--- src/rtl/pwm_duty_ramp_ctrl.sv ---
// Soft-start / slew controller feeding a PWM generator: slews duty_cycle toward a
// commanded target and sequences frequency changes through a ramp to zero duty.
module pwm_duty_ramp_ctrl #(
  parameter int clk_frequency = 450_000_000,
  parameter int step_rate_hz  = 10_000,
  parameter int STEP          = 1
) (
  input  logic       clk,
  input  logic       resetn,
  input  logic       enable,
  input  logic       cmd_valid,
  output logic       cmd_ready,
  input  logic [7:0] cmd_duty,
  input  logic [1:0] cmd_freq_select,
  output logic [1:0] freq_select,
  output logic [7:0] duty_cycle,
  output logic       busy,
  output logic       at_target,
  output logic [1:0] state_dbg
);

  localparam int TICK_DIV = clk_frequency / step_rate_hz;
  localparam int CW = (TICK_DIV > 1) ? $clog2(TICK_DIV) : 1;
  localparam logic [CW-1:0] CNT_MAX = CW'(TICK_DIV - 1);
  localparam logic [8:0] STEP_W = 9'(STEP);
  localparam logic [7:0] STEP_B = 8'(STEP);

  typedef enum logic [1:0] {IDLE, RAMP, RAMP_DOWN, SWITCH} state_t;

  state_t          state;
  logic [7:0]      target_duty;
  logic [1:0]      target_freq;
  logic [CW-1:0]   cnt;
  logic            accept;
  logic            tick;

  // One step toward goal; lands exactly on goal when closer than STEP, so no
  // overshoot and no 8-bit wrap.
  function automatic logic [7:0] step_toward(input logic [7:0] cur, input logic [7:0] goal);
    logic [8:0] diff;
    if (goal >= cur) begin
      diff = {1'b0, goal} - {1'b0, cur};
      step_toward = (diff <= STEP_W) ? goal : cur + STEP_B;
    end else begin
      diff = {1'b0, cur} - {1'b0, goal};
      step_toward = (diff <= STEP_W) ? goal : cur - STEP_B;
    end
  endfunction

  // Handshake: a command transfers on any cycle where cmd_valid & cmd_ready;
  // cmd_ready is combinational and never depends on cmd_valid.
  assign cmd_ready = enable & ((state == IDLE) | (state == RAMP));
  assign accept    = cmd_valid & cmd_ready;
  assign tick      = (cnt == CNT_MAX);
  assign busy      = (state != IDLE);
  assign at_target = (state == IDLE) & (duty_cycle == target_duty);
  assign state_dbg = state;

  always_ff @(posedge clk or negedge resetn) begin
    if (!resetn) begin
      state       <= IDLE;
      duty_cycle  <= 8'd0;
      freq_select <= 2'b00;
      target_duty <= 8'd0;
      target_freq <= 2'b00;
      cnt         <= '0;
    end else if (!enable) begin
      state       <= IDLE;
      duty_cycle  <= 8'd0;
      target_duty <= 8'd0;
      cnt         <= '0;
    end else begin
      case (state)
        IDLE: begin
          cnt <= '0;
          if (accept) begin
            target_duty <= cmd_duty;
            target_freq <= cmd_freq_select;
            state       <= (cmd_freq_select == freq_select) ? RAMP : RAMP_DOWN;
          end
        end
        RAMP: begin
          cnt <= tick ? '0 : cnt + 1'b1;
          // The step in an accept cycle still aims at the old target.
          if (tick) duty_cycle <= step_toward(duty_cycle, target_duty);
          if (accept) begin
            target_duty <= cmd_duty;
            target_freq <= cmd_freq_select;
            if (cmd_freq_select != freq_select) state <= RAMP_DOWN;
          end else if (duty_cycle == target_duty) begin
            state <= IDLE;
            cnt   <= '0;
          end
        end
        RAMP_DOWN: begin
          if (duty_cycle == 8'd0) begin
            state <= SWITCH;
            cnt   <= '0;
          end else begin
            cnt <= tick ? '0 : cnt + 1'b1;
            if (tick) duty_cycle <= step_toward(duty_cycle, 8'd0);
          end
        end
        SWITCH: begin
          freq_select <= target_freq;
          state       <= RAMP;
          cnt         <= '0;
        end
        default: state <= IDLE;
      endcase
    end
  end

endmodule

--- config.mk ---
export PLATFORM = ihp-sg13g2
export DESIGN_NAME = pwm_duty_ramp_ctrl
export DESIGN_NICKNAME = d
export VERILOG_FILES = /design/src/rtl/pwm_duty_ramp_ctrl.sv
export SDC_FILE = /design/constraint.sdc
export NUM_CORES = 1
export LEC_CHECK = 0
export BUFFER_PORTS_ARGS = -buffer_cell sg13g2_buf_2
export CAP_MARGIN = 30
export CORE_ASPECT_RATIO = 1.4
export CORE_MARGIN = 20
export CORE_UTILIZATION = 39
export CTS_CLUSTER_DIAMETER = 80
export DETAILED_ROUTE_END_ITERATION = 8
export PLACE_DENSITY = 0.65
export SYNTH_ARGS = -nofsm -noshare
export SYNTH_HDL_FRONTEND = slang
export SYNTH_SLANG_ARGS = --single-unit
--- constraint.sdc ---
create_clock -name clk -period 4.15 [get_ports clk]
set_input_delay 0.415 -clock clk [delete_from_list [all_inputs] [get_ports clk]]
set_output_delay 0.415 -clock clk [all_outputs]
set_load 0.03 [all_outputs]
Yosys cells after proc, flatten, opt, wreduce, memory -nomap -nowiden
Index checks and enable logic that the tools add are counted.
{"block": "word_totals", "output_inout_bits": 15, "ff_bits": 38, "in_bits": 14, "wordCells": 77}
{"block": "op_classes", "n_eq_ne": 17, "mux": 28, "order_cmp": 6, "n_bitwise": 4, "add_sub_neg": 6, "n_reduce_logical": 10}
{"cell": "8-bit two-way mux", "n": 13}
{"cell": "16-bit two-way mux", "n": 5}
{"cell": "16-bit case mux with 3 select lines", "n": 1}
{"cell": "9-bit by 1-bit <= comparator with 1-bit output (second input constant)", "n": 3}
{"cell": "8-bit by 8-bit subtractor with 9-bit output", "n": 2}
{"cell": "16-bit by 1-bit adder with 16-bit output (second input constant)", "n": 1}
{"cell": "16-bit equality test (second input constant)", "n": 1}
{"cell": "8-bit case mux with 2 select lines", "n": 1}
{"cell": "3-bit != test (second input constant)", "n": 5}
{"cell": "2-bit two-way mux", "n": 7}
{"cell": "1-bit by 8-bit subtractor with 9-bit output (first input constant)", "n": 1}
{"cell": "8-bit by 1-bit adder with 8-bit output (second input constant)", "n": 1}
{"cell": "8-bit equality test", "n": 1}
{"cell": "1-bit by 8-bit >= comparator with 1-bit output (first input constant)", "n": 1}
{"cell": "8-bit >= comparator", "n": 1}
{"cell": "8-bit by 1-bit <= comparator with 1-bit output (second input constant)", "n": 1}
{"cell": "8-bit zero test", "n": 1}
{"cell": "4-bit by 3-bit != test with 1-bit output (second input constant)", "n": 2}
{"cell": "2-bit case mux with 4 select lines", "n": 1}
{"cell": "4-bit AND reduction", "n": 2}
{"cell": "8-bit by 1-bit subtractor with 8-bit output (second input constant)", "n": 1}
{"cell": "2-bit equality test (second input constant)", "n": 2}
{"cell": "2-bit AND reduction", "n": 2}
{"cell": "2-bit OR reduction", "n": 2}
{"cell": "11 further kinds", "n": 13}

Longest topological paths before layout
Gate-level depths: netlist of run 1.
{"block": "logic_depth", "depth_word": 8, "mapped_depth": 12}

Worst setup path after synthesis of run 1
No wires, ideal clock.
{"block": "synth_path", "path_kind": "flip-flop to output port", "startpoint": "reg duty_cycle[0]", "endpoint": "out at_target", "setup_slack_ps": 2043, "path_buffers": 2, "stages_incl_launch_ff": 11, "t_arrival_ps": 1692, "cell_sequence": "dfrbpq_1 > buf_4 > nand2b_2 > a221oi_1 > o21ai_1 > a21o_1 > a221oi_1 > and4_1 > buf_4 > inv_1 > nor3_1"}
{"block": "synth_between", "elab_chain_cells": 2}
{"item": "start: declaration", "line": "16", "source": "output logic [7:0] duty_cycle,"}
{"item": "start signal: assignment", "line": "85", "source": "if (tick) duty_cycle <= step_toward(duty_cycle, target_duty);"}
{"item": "start signal: assignment", "line": "101", "source": "if (tick) duty_cycle <= step_toward(duty_cycle, 8'd0);"}
{"item": "8-bit equality test", "line": "56", "source": "assign at_target = (state == IDLE) & (duty_cycle == target_duty);"}
{"item": "1-bit AND", "line": "56"}
{"item": "end: declaration", "line": "18", "source": "output logic at_target,"}
Every way passes these cells.

Worst setup path in the final report of run 1
{"block": "layout_path", "startpoint": "reg duty_cycle[6]", "endpoint": "out at_target"}
The elaborated chain is that of the path after synthesis.

==> qor.yml, run 1 <==
synthSimpleGateAreaFrac_pct: 30.5
clock_skew_ns: 0.00981
grt_overflow_total: 0
drv_slew: 0
synth.top_cell.area_share_pct: 35.3
cp_max_fo: 7
rrSetupSlack_ns: 1.98
hp-class: "reg2reg"
grt_use_total_pct: 5.94
powerDensity_nw_per_um2: 150
metal3_length_um: 3860
hold_buffers: 0
cts.sinks: 38
antenna_found_initial: 0
final_common_cell: "dfrbpq_1"
layout.nets: 435
ys_ff_latch: 38
max_cap_violations: 0
cts_root_buf: "buf_4"
yosys_warnings: 1
synth.area.mux_share_pct: 5.88
clk_latency_ns: 0.22
metal2_length_um: 5660
syn_inst: 376
rsz0062_at_grt: "false"
worst_setup_path_end_kind: "output pin"
synth_comb_area_leader: "simple AND/OR/NAND/NOR gates"
finalCriticalPeriod_ns: 2.35
leakage_uw: 0.477
firstDrtPassIters: 4
die_h_um: 178
routedWlPerCell_um: 24.9
max_slew_margin_pct: 81.4
dp_hpwl_um: 8480
syn_avg_cell_area_sq_um: 14.0
r2r_start: "duty_cycle[6]$_DFFE_PN0P_"
netlist_area_sq_um: 5280
via_count: 2743
n_antenna_cell: 0
clk_pin_slew_ns: 0.04
holdPathEnd: "cnt[0]$_DFF_PN0_"
viasPerCell: 6.52
dieArea_sq_um: 24600
place_congestion: 0.479
startpoint_type: "register"
syn_nets: 390
min_path_cells: 1
synth.largest_area_cell: "dfrbpq_1"
synth_area_leaders: "dfrbpq_1 (35%), xnor2_1 (6.6%), mux2_1 (5.2%), nand2_1 (5.1%), nand3_1 (4.8%)"
critPathArrivalTime_ns: 1.94
drt_iter0_markers: 102
fp.coreArea_sq_um: 13000
fanout_violations: 0
postRouteAntennaNets: 0
hold_viol_final: 0
grt_start_max_net_pins: 9
crit_type: "reg2out"
synth_xor_area_share_pct: 9.62
min_period_over_period_pct: 56.7
htree_levels: 3
initial_core_util_pct: 40.8
dieWidth_um: 138
postCtsSetupBuffers: 0
timing_worst_slew_pin_value_ns: 0.466
status: "finished, final reports clean"
tap_cells: 0
synth_ff_type: "dfrbpq_1"
grt_pass1_vias: 2658
grt_pass1_wl_um: 16600
yosys.cell_types.count: 35
pre_cts_slack_ns: 2.03
cts_buffers: 9
area_delta_synth_final_pct: 6.87
reg2reg_to: "cnt[7]$_DFF_PN0_"
io_buffers: 28
yosysSeqAreaShare_pct: 35.3
drive_gt1_share_pct: 11.6
cts_tree: "done"
dr_wl_metal4_um: 947
synth_compound_area_share_pct: 12.4
setup_ws_ns: 1.80
min_from: "cnt[0]$_DFF_PN0_"
drc: 0
irDropWorstVdd_v: 0.00172
max_freq_ghz: 0.425
finalSetupTns_ns: 0
r2r_cells: 10
final_cell_mix: "dfrbpq_1 (38), nand2_1 (37), nor2_1 (33)"
clockBufferDepth: 2
worst_ep_required_time_ns: 3.73
setup_viol: 0
finalWirelength_um: 10500
row_count: 35
io_pins: 29
cts-resized-gates: 0
==> how the worst max path moves through the flow <==
| stage | slack (ns) | endpoint | start | cells past startpoint |
|---|---|---|---|---|
| 5_1_grt | 1.67 | at_target | target_duty[6]$_DFFE_PN0P_ | 9 |
| 6_report | 1.80 | at_target | duty_cycle[6]$_DFFE_PN0P_ | 9 |
| 3_3_place_gp | 2.11 | cnt[7]$_DFF_PN0_ | duty_cycle[1]$_DFFE_PN0P_ | 10 |
| 3_5_place_dp | 2.03 | cnt[7]$_DFF_PN0_ | duty_cycle[6]$_DFFE_PN0P_ | 10 |
| 2_1_floorplan | 2.04 | at_target | duty_cycle[0]$_DFFE_PN0P_ | 10 |
| 4_1_cts | 1.84 | at_target | target_duty[6]$_DFFE_PN0P_ | 9 |
==> cells by family (layout without fill, tap and decap cells) <==
kind of cell | count (synthesis) | count (layout)
compound gates | 64 | 64
xor+xnor | 35 | 35
buf+inv | 42 | 87
flops | 38 | 38
mux | 16 | 16
simple gates | 181 | 181
==> where the power goes <==
| group | internal (uW) | switching [uW] | total, uW |
|---|---|---|---|
| Clock | 80.9 | 83.8 | 165 |
| Sequential | 523 | 15.6 | 539 |
| Combinational | 61.1 | 83.7 | 145 |
| Total | 665 | 183 | 849 |
==> cell type report <==
class                   count  area [sq um]
clock buffers               9           131
clock inverters             2          10.9
fillers                   813          7310
inverters                  24           131
multi-input cells         296          3080
flip-flops and latches     38          1860
repair buffers             52           428
==> per-stage QoR <==
stage	cell area, sq um	hold WS [ns]	total power [uW]	utilization, %	instances
2_1_floorplan	5280	0.265	649	-	376
3_3_place_gp	5500	0.284	688	42.5	410
3_5_place_dp	5500	0.283	690	42.5	410
4_1_cts	5640	0.295	854	43.6	421
5_1_grt	5640	0.306	883	43.6	421
6_report	5640	0.292	849	43.6	421
==> sequential cells by signal, summed over array words and instances, names as in the netlist <==
signal,flops
cnt,16
duty_cycle,8
target_duty,8
freq_select,2
state_dbg,2
target_freq,2
==> worst max-delay path: stages, from the launching register on <==
cell,delay [ns]
dfrbpq_1,0.28
xnor2_1,0.27
nand3_1,0.22
a21oi_1,0.13
o21ai_1,0.09
a221oi_1,0.14
and4_1,0.26
inv_1,0.07
nor3_1,0.12
buf_2,0.15
==> per-layer routing <==
layer   GRT usage (%)  part of all wire, %  up-vias
Metal1              -                    -     1403
Metal2           16.3                   54     1218
Metal3           7.93                   37      122
Metal4          0.867                  9.0        0
Metal5              0                    0        -
==> Yosys cell counts (6+ instances only) <==
cell type / n
xor2_1: 11
buf_2: 7
inv_1: 24
nor2_2: 8
dfrbpq_1: 38
nor2b_1: 10
nor3_1: 17
nand3_1: 28
buf_1: 6
a221oi_1: 9
and2_1: 6
or2_1: 9
o21ai_1: 28
nor2_1: 33
xnor2_1: 24
nand2b_1: 11
mux2_1: 15
nand2_1: 37
a21oi_1: 18
(Power assumes the default switching activity.)
==> inputs of run 2 (changes only) <==
--- a/config.mk
+++ b/config.mk
@@ -12,7 +12,7 @@
 export CORE_UTILIZATION = 39
 export CTS_CLUSTER_DIAMETER = 80
 export DETAILED_ROUTE_END_ITERATION = 8
-export PLACE_DENSITY = 0.65
+export PLACE_DENSITY = 0.68
 export SYNTH_ARGS = -nofsm -noshare
 export SYNTH_HDL_FRONTEND = slang
 export SYNTH_SLANG_ARGS = --single-unit
==> constraint.sdc (replaced) <==
create_clock -name clk -period 2.1 [get_ports clk]
set_input_delay 0.21 -clock clk [delete_from_list [all_inputs] [get_ports clk]]
set_output_delay 0.21 -clock clk [all_outputs]
set_load 0.03 [all_outputs]
==> run 2 against run 1 <==
- first-iteration DRC count grew 57%
- critical path depth is the same
- flip-flop and latch count is the same
- highest routed layer unchanged
- cell count grew 4.3%
- register-to-register slack lost 1.8 ns
- power grew 100%
- worst setup slack lost 1.6 ns
- clock skew grew 0.0016 ns
- via count grew 1.3%
- largest cell class unchanged
- die area is the same
- critical path type unchanged
==> qor.yml, run 2 (same netlist as run 1, synthesis figures left out) <==
status: "finished, final reports clean"
critPathMaxStageDelay_ns: 0.24
leakage_uw: 0.465
dieWidth_um: 138
dpl.cell_count: 419
die_h_um: 178
max_cap_violations: 0
crit_chain: "nand2b_2 -> a221oi_1 -> o21ai_1 -> a21o_1 -> a221oi_1 -> and4_2 -> inv_1 -> nor3_1 -> buf_2"
dieArea_sq_um: 24600
largest_reg_flops: 16
place_congestion: 0.480
viasPerCell: 6.33
drv_slew: 0
worst_path_most_repeated_cell: "a221oi_1"
grt_start_max_net_pins: 9
drc: 0
n_antenna_cell: 0
switching_share_pct: 22.1
layout.nets: 453
critPathTopFamily: "compound AO/OA/AOI/OAI gates"
powerDensity_nw_per_um2: 293
metal3_length_um: 3910
cts.sinks: 38
crit_type: "reg2out"
pwr-share-clk_pct: 19.7
tap_cells: 0
cts_buffers: 9
clk_latency_ns: 0.23
irDropWorstVdd_v: 0.00413
cts_tree: "done"
finalWirelength_um: 10500
critPathBufInv: 2
clk_pin_slew_ns: 0.05
metal2_length_um: 5880
critPathSlowestCell: "and4_2"
hp-class: "in2reg"
postRouteAntennaNets: 0
place_area_sq_um: 5570
critPathArrivalTime_ns: 1.74
drt_iter0_markers: 160
max_freq_ghz: 0.513
max_slew_margin_pct: 86.1
setup_viol: 0
fp.coreArea_sq_um: 13000
io_buffers: 28
initial_core_util_pct: 40.8
power_frac_comb_pct: 17.6
row_count: 35
cts_root_buf: "buf_4"
grt_overflow_total: 0
hold_viol_final: 0
fin_area_sq_um: 5800
drive_gt1_share_pct: 13.2
routedWlPerCell_um: 23.9
seqPwrFrac_pct: 62.6
cp_max_fo: 6
finalCriticalPeriod_ns: 1.95
clock_skew_ns: 0.0114
antenna_found_initial: 0
grt_pass1_wl_um: 16300
timing_worst_slew_pin_value_ns: 0.347
final_cells: 439
dp_hpwl_um: 8230
startpoint_type: "register"
intPower_uw: 1320
grt_pass1_vias: 2600
dr_wl_metal4_um: 709
clockBufferDepth: 2
largest-register: "cnt"
area_delta_synth_final_pct: 9.79
htree_levels: 3
reg.largest.list: "cnt x16, duty_cycle x8, target_duty x8"
fanout_violations: 0
firstDrtPassIters: 4
power_switching_uw: 375
final_common_cell: "buf_1"
min_period_over_period_pct: 92.9
worst_setup_path_end_kind: "output pin"
total_power_uw: 1700
worst_ep_required_time_ns: 1.89
final_cell_mix: "buf_1 (40), nand2_1 (36), dfrbpq_1 (35)"
via_count: 2779
io_pins: 29
grt_use_total_pct: 5.82
==> run 2: cell count changes in the layout (fill, tap and decap cells not counted), sizes merged <==
cell,change
buf,+18
==> run 2: layer usage <==
| layer | vias to the layer above | share of wire [%] | GRT usage (%) |
|---|---|---|---|
| Metal5 | - | 0 | 0 |
| Metal4 | 0 | 6.8 | 0.578 |
| Metal1 | 1446 | - | - |
| Metal3 | 102 | 37 | 7.75 |
| Metal2 | 1231 | 56 | 16.2 |
==> run 2: path summary, 6_finish.rpt <==
| check | to | startpoint | slack, ns | cells after the start |
|---|---|---|---|---|
| worst max-delay path | at_target | duty_cycle[1]$_DFFE_PN0P_ | 0.15 | 9 |
| worst min register to register | cnt[0]$_DFF_PN0_ | cnt[0]$_DFF_PN0_ | 0.30 | 1 |
| worst min-delay path | target_duty[4]$_DFFE_PN0P_ | cmd_duty[4] | 0.15 | 3 |
| max in group asynchronous | target_freq[1]$_DFFE_PN0P_ | resetn | 1.55 | 2 |
| min in group asynchronous | target_duty[2]$_DFFE_PN0P_ | resetn | 0.24 | 1 |
| worst max register to register | cnt[7]$_DFF_PN0_ | duty_cycle[1]$_DFFE_PN0P_ | 0.18 | 11 |
==> run 2: repair_timing <==
item / 4_1_cts / 5_1_grt
setup buffers: 1 / 9
pin swaps: 3 / 3
hold buffers: 0 / 0
resized for setup: 4 / 3
gates cloned: 0 / 0
endpoints found under the setup margin: 1 / 1
==> run 2: layout make-up <==
cell class / instances / area [sq um]
clock buffer: 9 / 131
clock inverter: 2 / 10.9
fill: 822 / 7160
inverter: 24 / 131
multi-input combinational: 296 / 3100
sequential: 38 / 1870
timing repair buffer: 70 / 562
==> run 2: tightest hold or removal path, stage by stage <==
cell and delay, ns:
buf_2 0.06, inv_1 0.03, o21ai_1 0.05
==> run 2: power by group through the flow <==
| stage | sequential [uW] | combinational (uW) | clock (uW) |
|---|---|---|---|
| after floorplan | 1090 | 194 | 0 |
| after global placement | 1070 | 289 | 0 |
| after detailed placement | 1080 | 293 | 0 |
| after CTS | 1060 | 296 | 346 |
| after global routing | 1070 | 326 | 376 |
| final | 1060 | 299 | 335 |
==> run 2: stage by stage <==
step	TNS (ns)	hold WS [ns]	util, %	worst slack, ns
6_report	0	0.150	44.7	0.150
5_1_grt	-0.00462	0.127	44.7	-0.00462
4_1_cts	0	0.138	44.2	0.00896
3_5_place_dp	0	0.292	43.0	0.150
3_3_place_gp	0	0.295	43.0	0.199
2_1_floorplan	0	0.265	-	0.198
==> inputs of run 3 (changes only) <==
--- a/config.mk
+++ b/config.mk
@@ -13,6 +13,7 @@
 export CTS_CLUSTER_DIAMETER = 80
 export DETAILED_ROUTE_END_ITERATION = 8
 export PLACE_DENSITY = 0.68
+export RECOVER_POWER = 25
 export SYNTH_ARGS = -nofsm -noshare
 export SYNTH_HDL_FRONTEND = slang
 export SYNTH_SLANG_ARGS = --single-unit
==> run 3 against run 2 <==
- non-clock buffer count is the same
- cell count is the same
- flip-flop and latch count is the same
- maximum frequency is essentially flat
- sequential share of layout area is essentially flat
- combinational power is essentially flat
- power is essentially flat
- first-iteration DRC count shrank 1.3%
- critical endpoint unchanged
- worst setup slack is essentially flat
- via count shrank 0.29%
- clock-buffer cell count is the same
==> qor.yml, run 3 (same netlist as run 1, synthesis figures left out) <==
status: "finished, final reports clean"
initial_core_util_pct: 40.8
leakage_uw: 0.465
htree_levels: 3
postRouteAntennaNets: 0
top_layer: "Metal4"
dieArea_sq_um: 24600
grt_pass1_wl_um: 16300
holdPathEnd: "target_duty[4]$_DFFE_PN0P_"
finalCriticalPeriod_ns: 1.95
die_h_um: 178
pre_cts_slack_ns: 0.150
drive_gt1_share_pct: 13.0
dpl.cell_count: 419
fanout_violations: 0
clock_skew_ns: 0.0114
r2r_cells: 11
max_cap_violations: 0
min_period_over_period_pct: 92.9
grt_overflow_total: 0
final_cells: 439
viasPerCell: 6.31
tap_cells: 0
rrSetupSlack_ns: 0.18
cts_tree: "done"
antenna_found_initial: 0
grt_start_max_net_pins: 9
hp-class: "in2reg"
metal3_length_um: 3910
n_antenna_cell: 0
reg2reg_to: "cnt[7]$_DFF_PN0_"
max_freq_ghz: 0.513
cts.sinks: 38
max_slew_margin_pct: 86.1
reg.largest.list: "cnt x16, duty_cycle x8, target_duty x8"
min_path_cells: 3
drv_slew: 0
grt_use_total_pct: 5.82
via_count: 2771
clk_pin_slew_ns: 0.05
area_delta_synth_final_pct: 9.76
cp_max_fo: 6
worst_ep_required_time_ns: 1.89
finalWirelength_um: 10500
place_congestion: 0.480
setup_ws_ns: 0.150
timing_worst_slew_pin_value_ns: 0.347
final_common_cell: "buf_1"
setup_viol: 0
layout.nets: 453
drc: 0
startpoint_type: "register"
cts_root_buf: "buf_4"
clockBufferDepth: 2
io_buffers: 28
hold_viol_final: 0
dieWidth_um: 138
routedWlPerCell_um: 23.9
worst_setup_path_end_kind: "output pin"
irDropWorstVdd_v: 0.00413
fp.coreArea_sq_um: 13000
largest_reg_flops: 16
r2r_start: "duty_cycle[1]$_DFFE_PN0P_"
drt_iter0_markers: 158
min_from: "cmd_duty[4]"
firstDrtPassIters: 4
powerDensity_nw_per_um2: 293
hold_buffers: 0
row_count: 35
io_pins: 29
final_cell_mix: "buf_1 (41), nand2_1 (36), dfrbpq_1 (35)"
clk_latency_ns: 0.23
grt_pass1_vias: 2600
critPathArrivalTime_ns: 1.74
crit_type: "reg2out"
dp_hpwl_um: 8230
dr_wl_metal4_um: 701
metal2_length_um: 5880
cts_buffers: 9
largest-register: "cnt"
==> run 3: cell type report <==
type                       instances  area (sq um)
clock inverter                     2          10.9
sequential                        38          1870
inverter                          24           131
clock buffer                       9           131
fill                             822          7160
timing repair buffer              70           561
multi-input combinational        296          3100
==> run 3: how the worst max path moves through the flow <==
stage / start / end / slack (ns)
after CTS: duty_cycle[1]$_DFFE_PN0P_ / at_target / 0.009
after floorplan: duty_cycle[0]$_DFFE_PN0P_ / at_target / 0.20
after global routing: duty_cycle[0]$_DFFE_PN0P_ / at_target / -0.005
after global placement: target_duty[1]$_DFFE_PN0P_ / at_target / 0.20
final: duty_cycle[1]$_DFFE_PN0P_ / at_target / 0.15
after detailed placement: target_duty[1]$_DFFE_PN0P_ / cnt[7]$_DFF_PN0_ / 0.15
==> run 3: where the power goes <==
group          internal [uW]  switching, uW  total, uW
sequential              1030           28.8       1060
clock                    160            175        335
combinational            128            171        299
==> run 3: timing repair <==
| item | 4_1_cts | 5_1_grt |
|---|---|---|
| endpoints found under the setup margin | 1 | 1 |
| gates resized for setup | 4 | 3 |
| setup buffers | 1 | 9 |
| cloned | 0 | 0 |
| pin swaps | 3 | 3 |
==> run 3: per-stage QoR <==
step	TNS, ns	cell area [sq um]	total power, uW	hold slack, ns	utilization (%)
after floorplan	0	5280	1280	0.265	-
after global placement	0	5570	1360	0.295	43.0
after detailed placement	0	5570	1370	0.292	43.0
after CTS	0	5730	1710	0.138	44.2
after global routing	-0.00462	5800	1770	0.127	44.7
final	0	5800	1700	0.149	44.7
==> run 3: routing by layer <==
| metal | track usage, % | vias to the layer above |
|---|---|---|
| Metal2 | 16.2 | 1227 |
| Metal4 | 0.578 | 0 |
| Metal1 | - | 1446 |
| Metal5 | 0 | - |
| Metal3 | 7.75 | 98 |
==> run 3: critical path, stage by stage (launching register included) <==
cell and delay (ns):
dfrbpq_2 0.21, nand2b_2 0.13, a221oi_1 0.20, o21ai_1 0.17
a21o_1 0.15, a221oi_1 0.14, and4_2 0.24, inv_1 0.05
nor3_1 0.10, buf_2 0.14
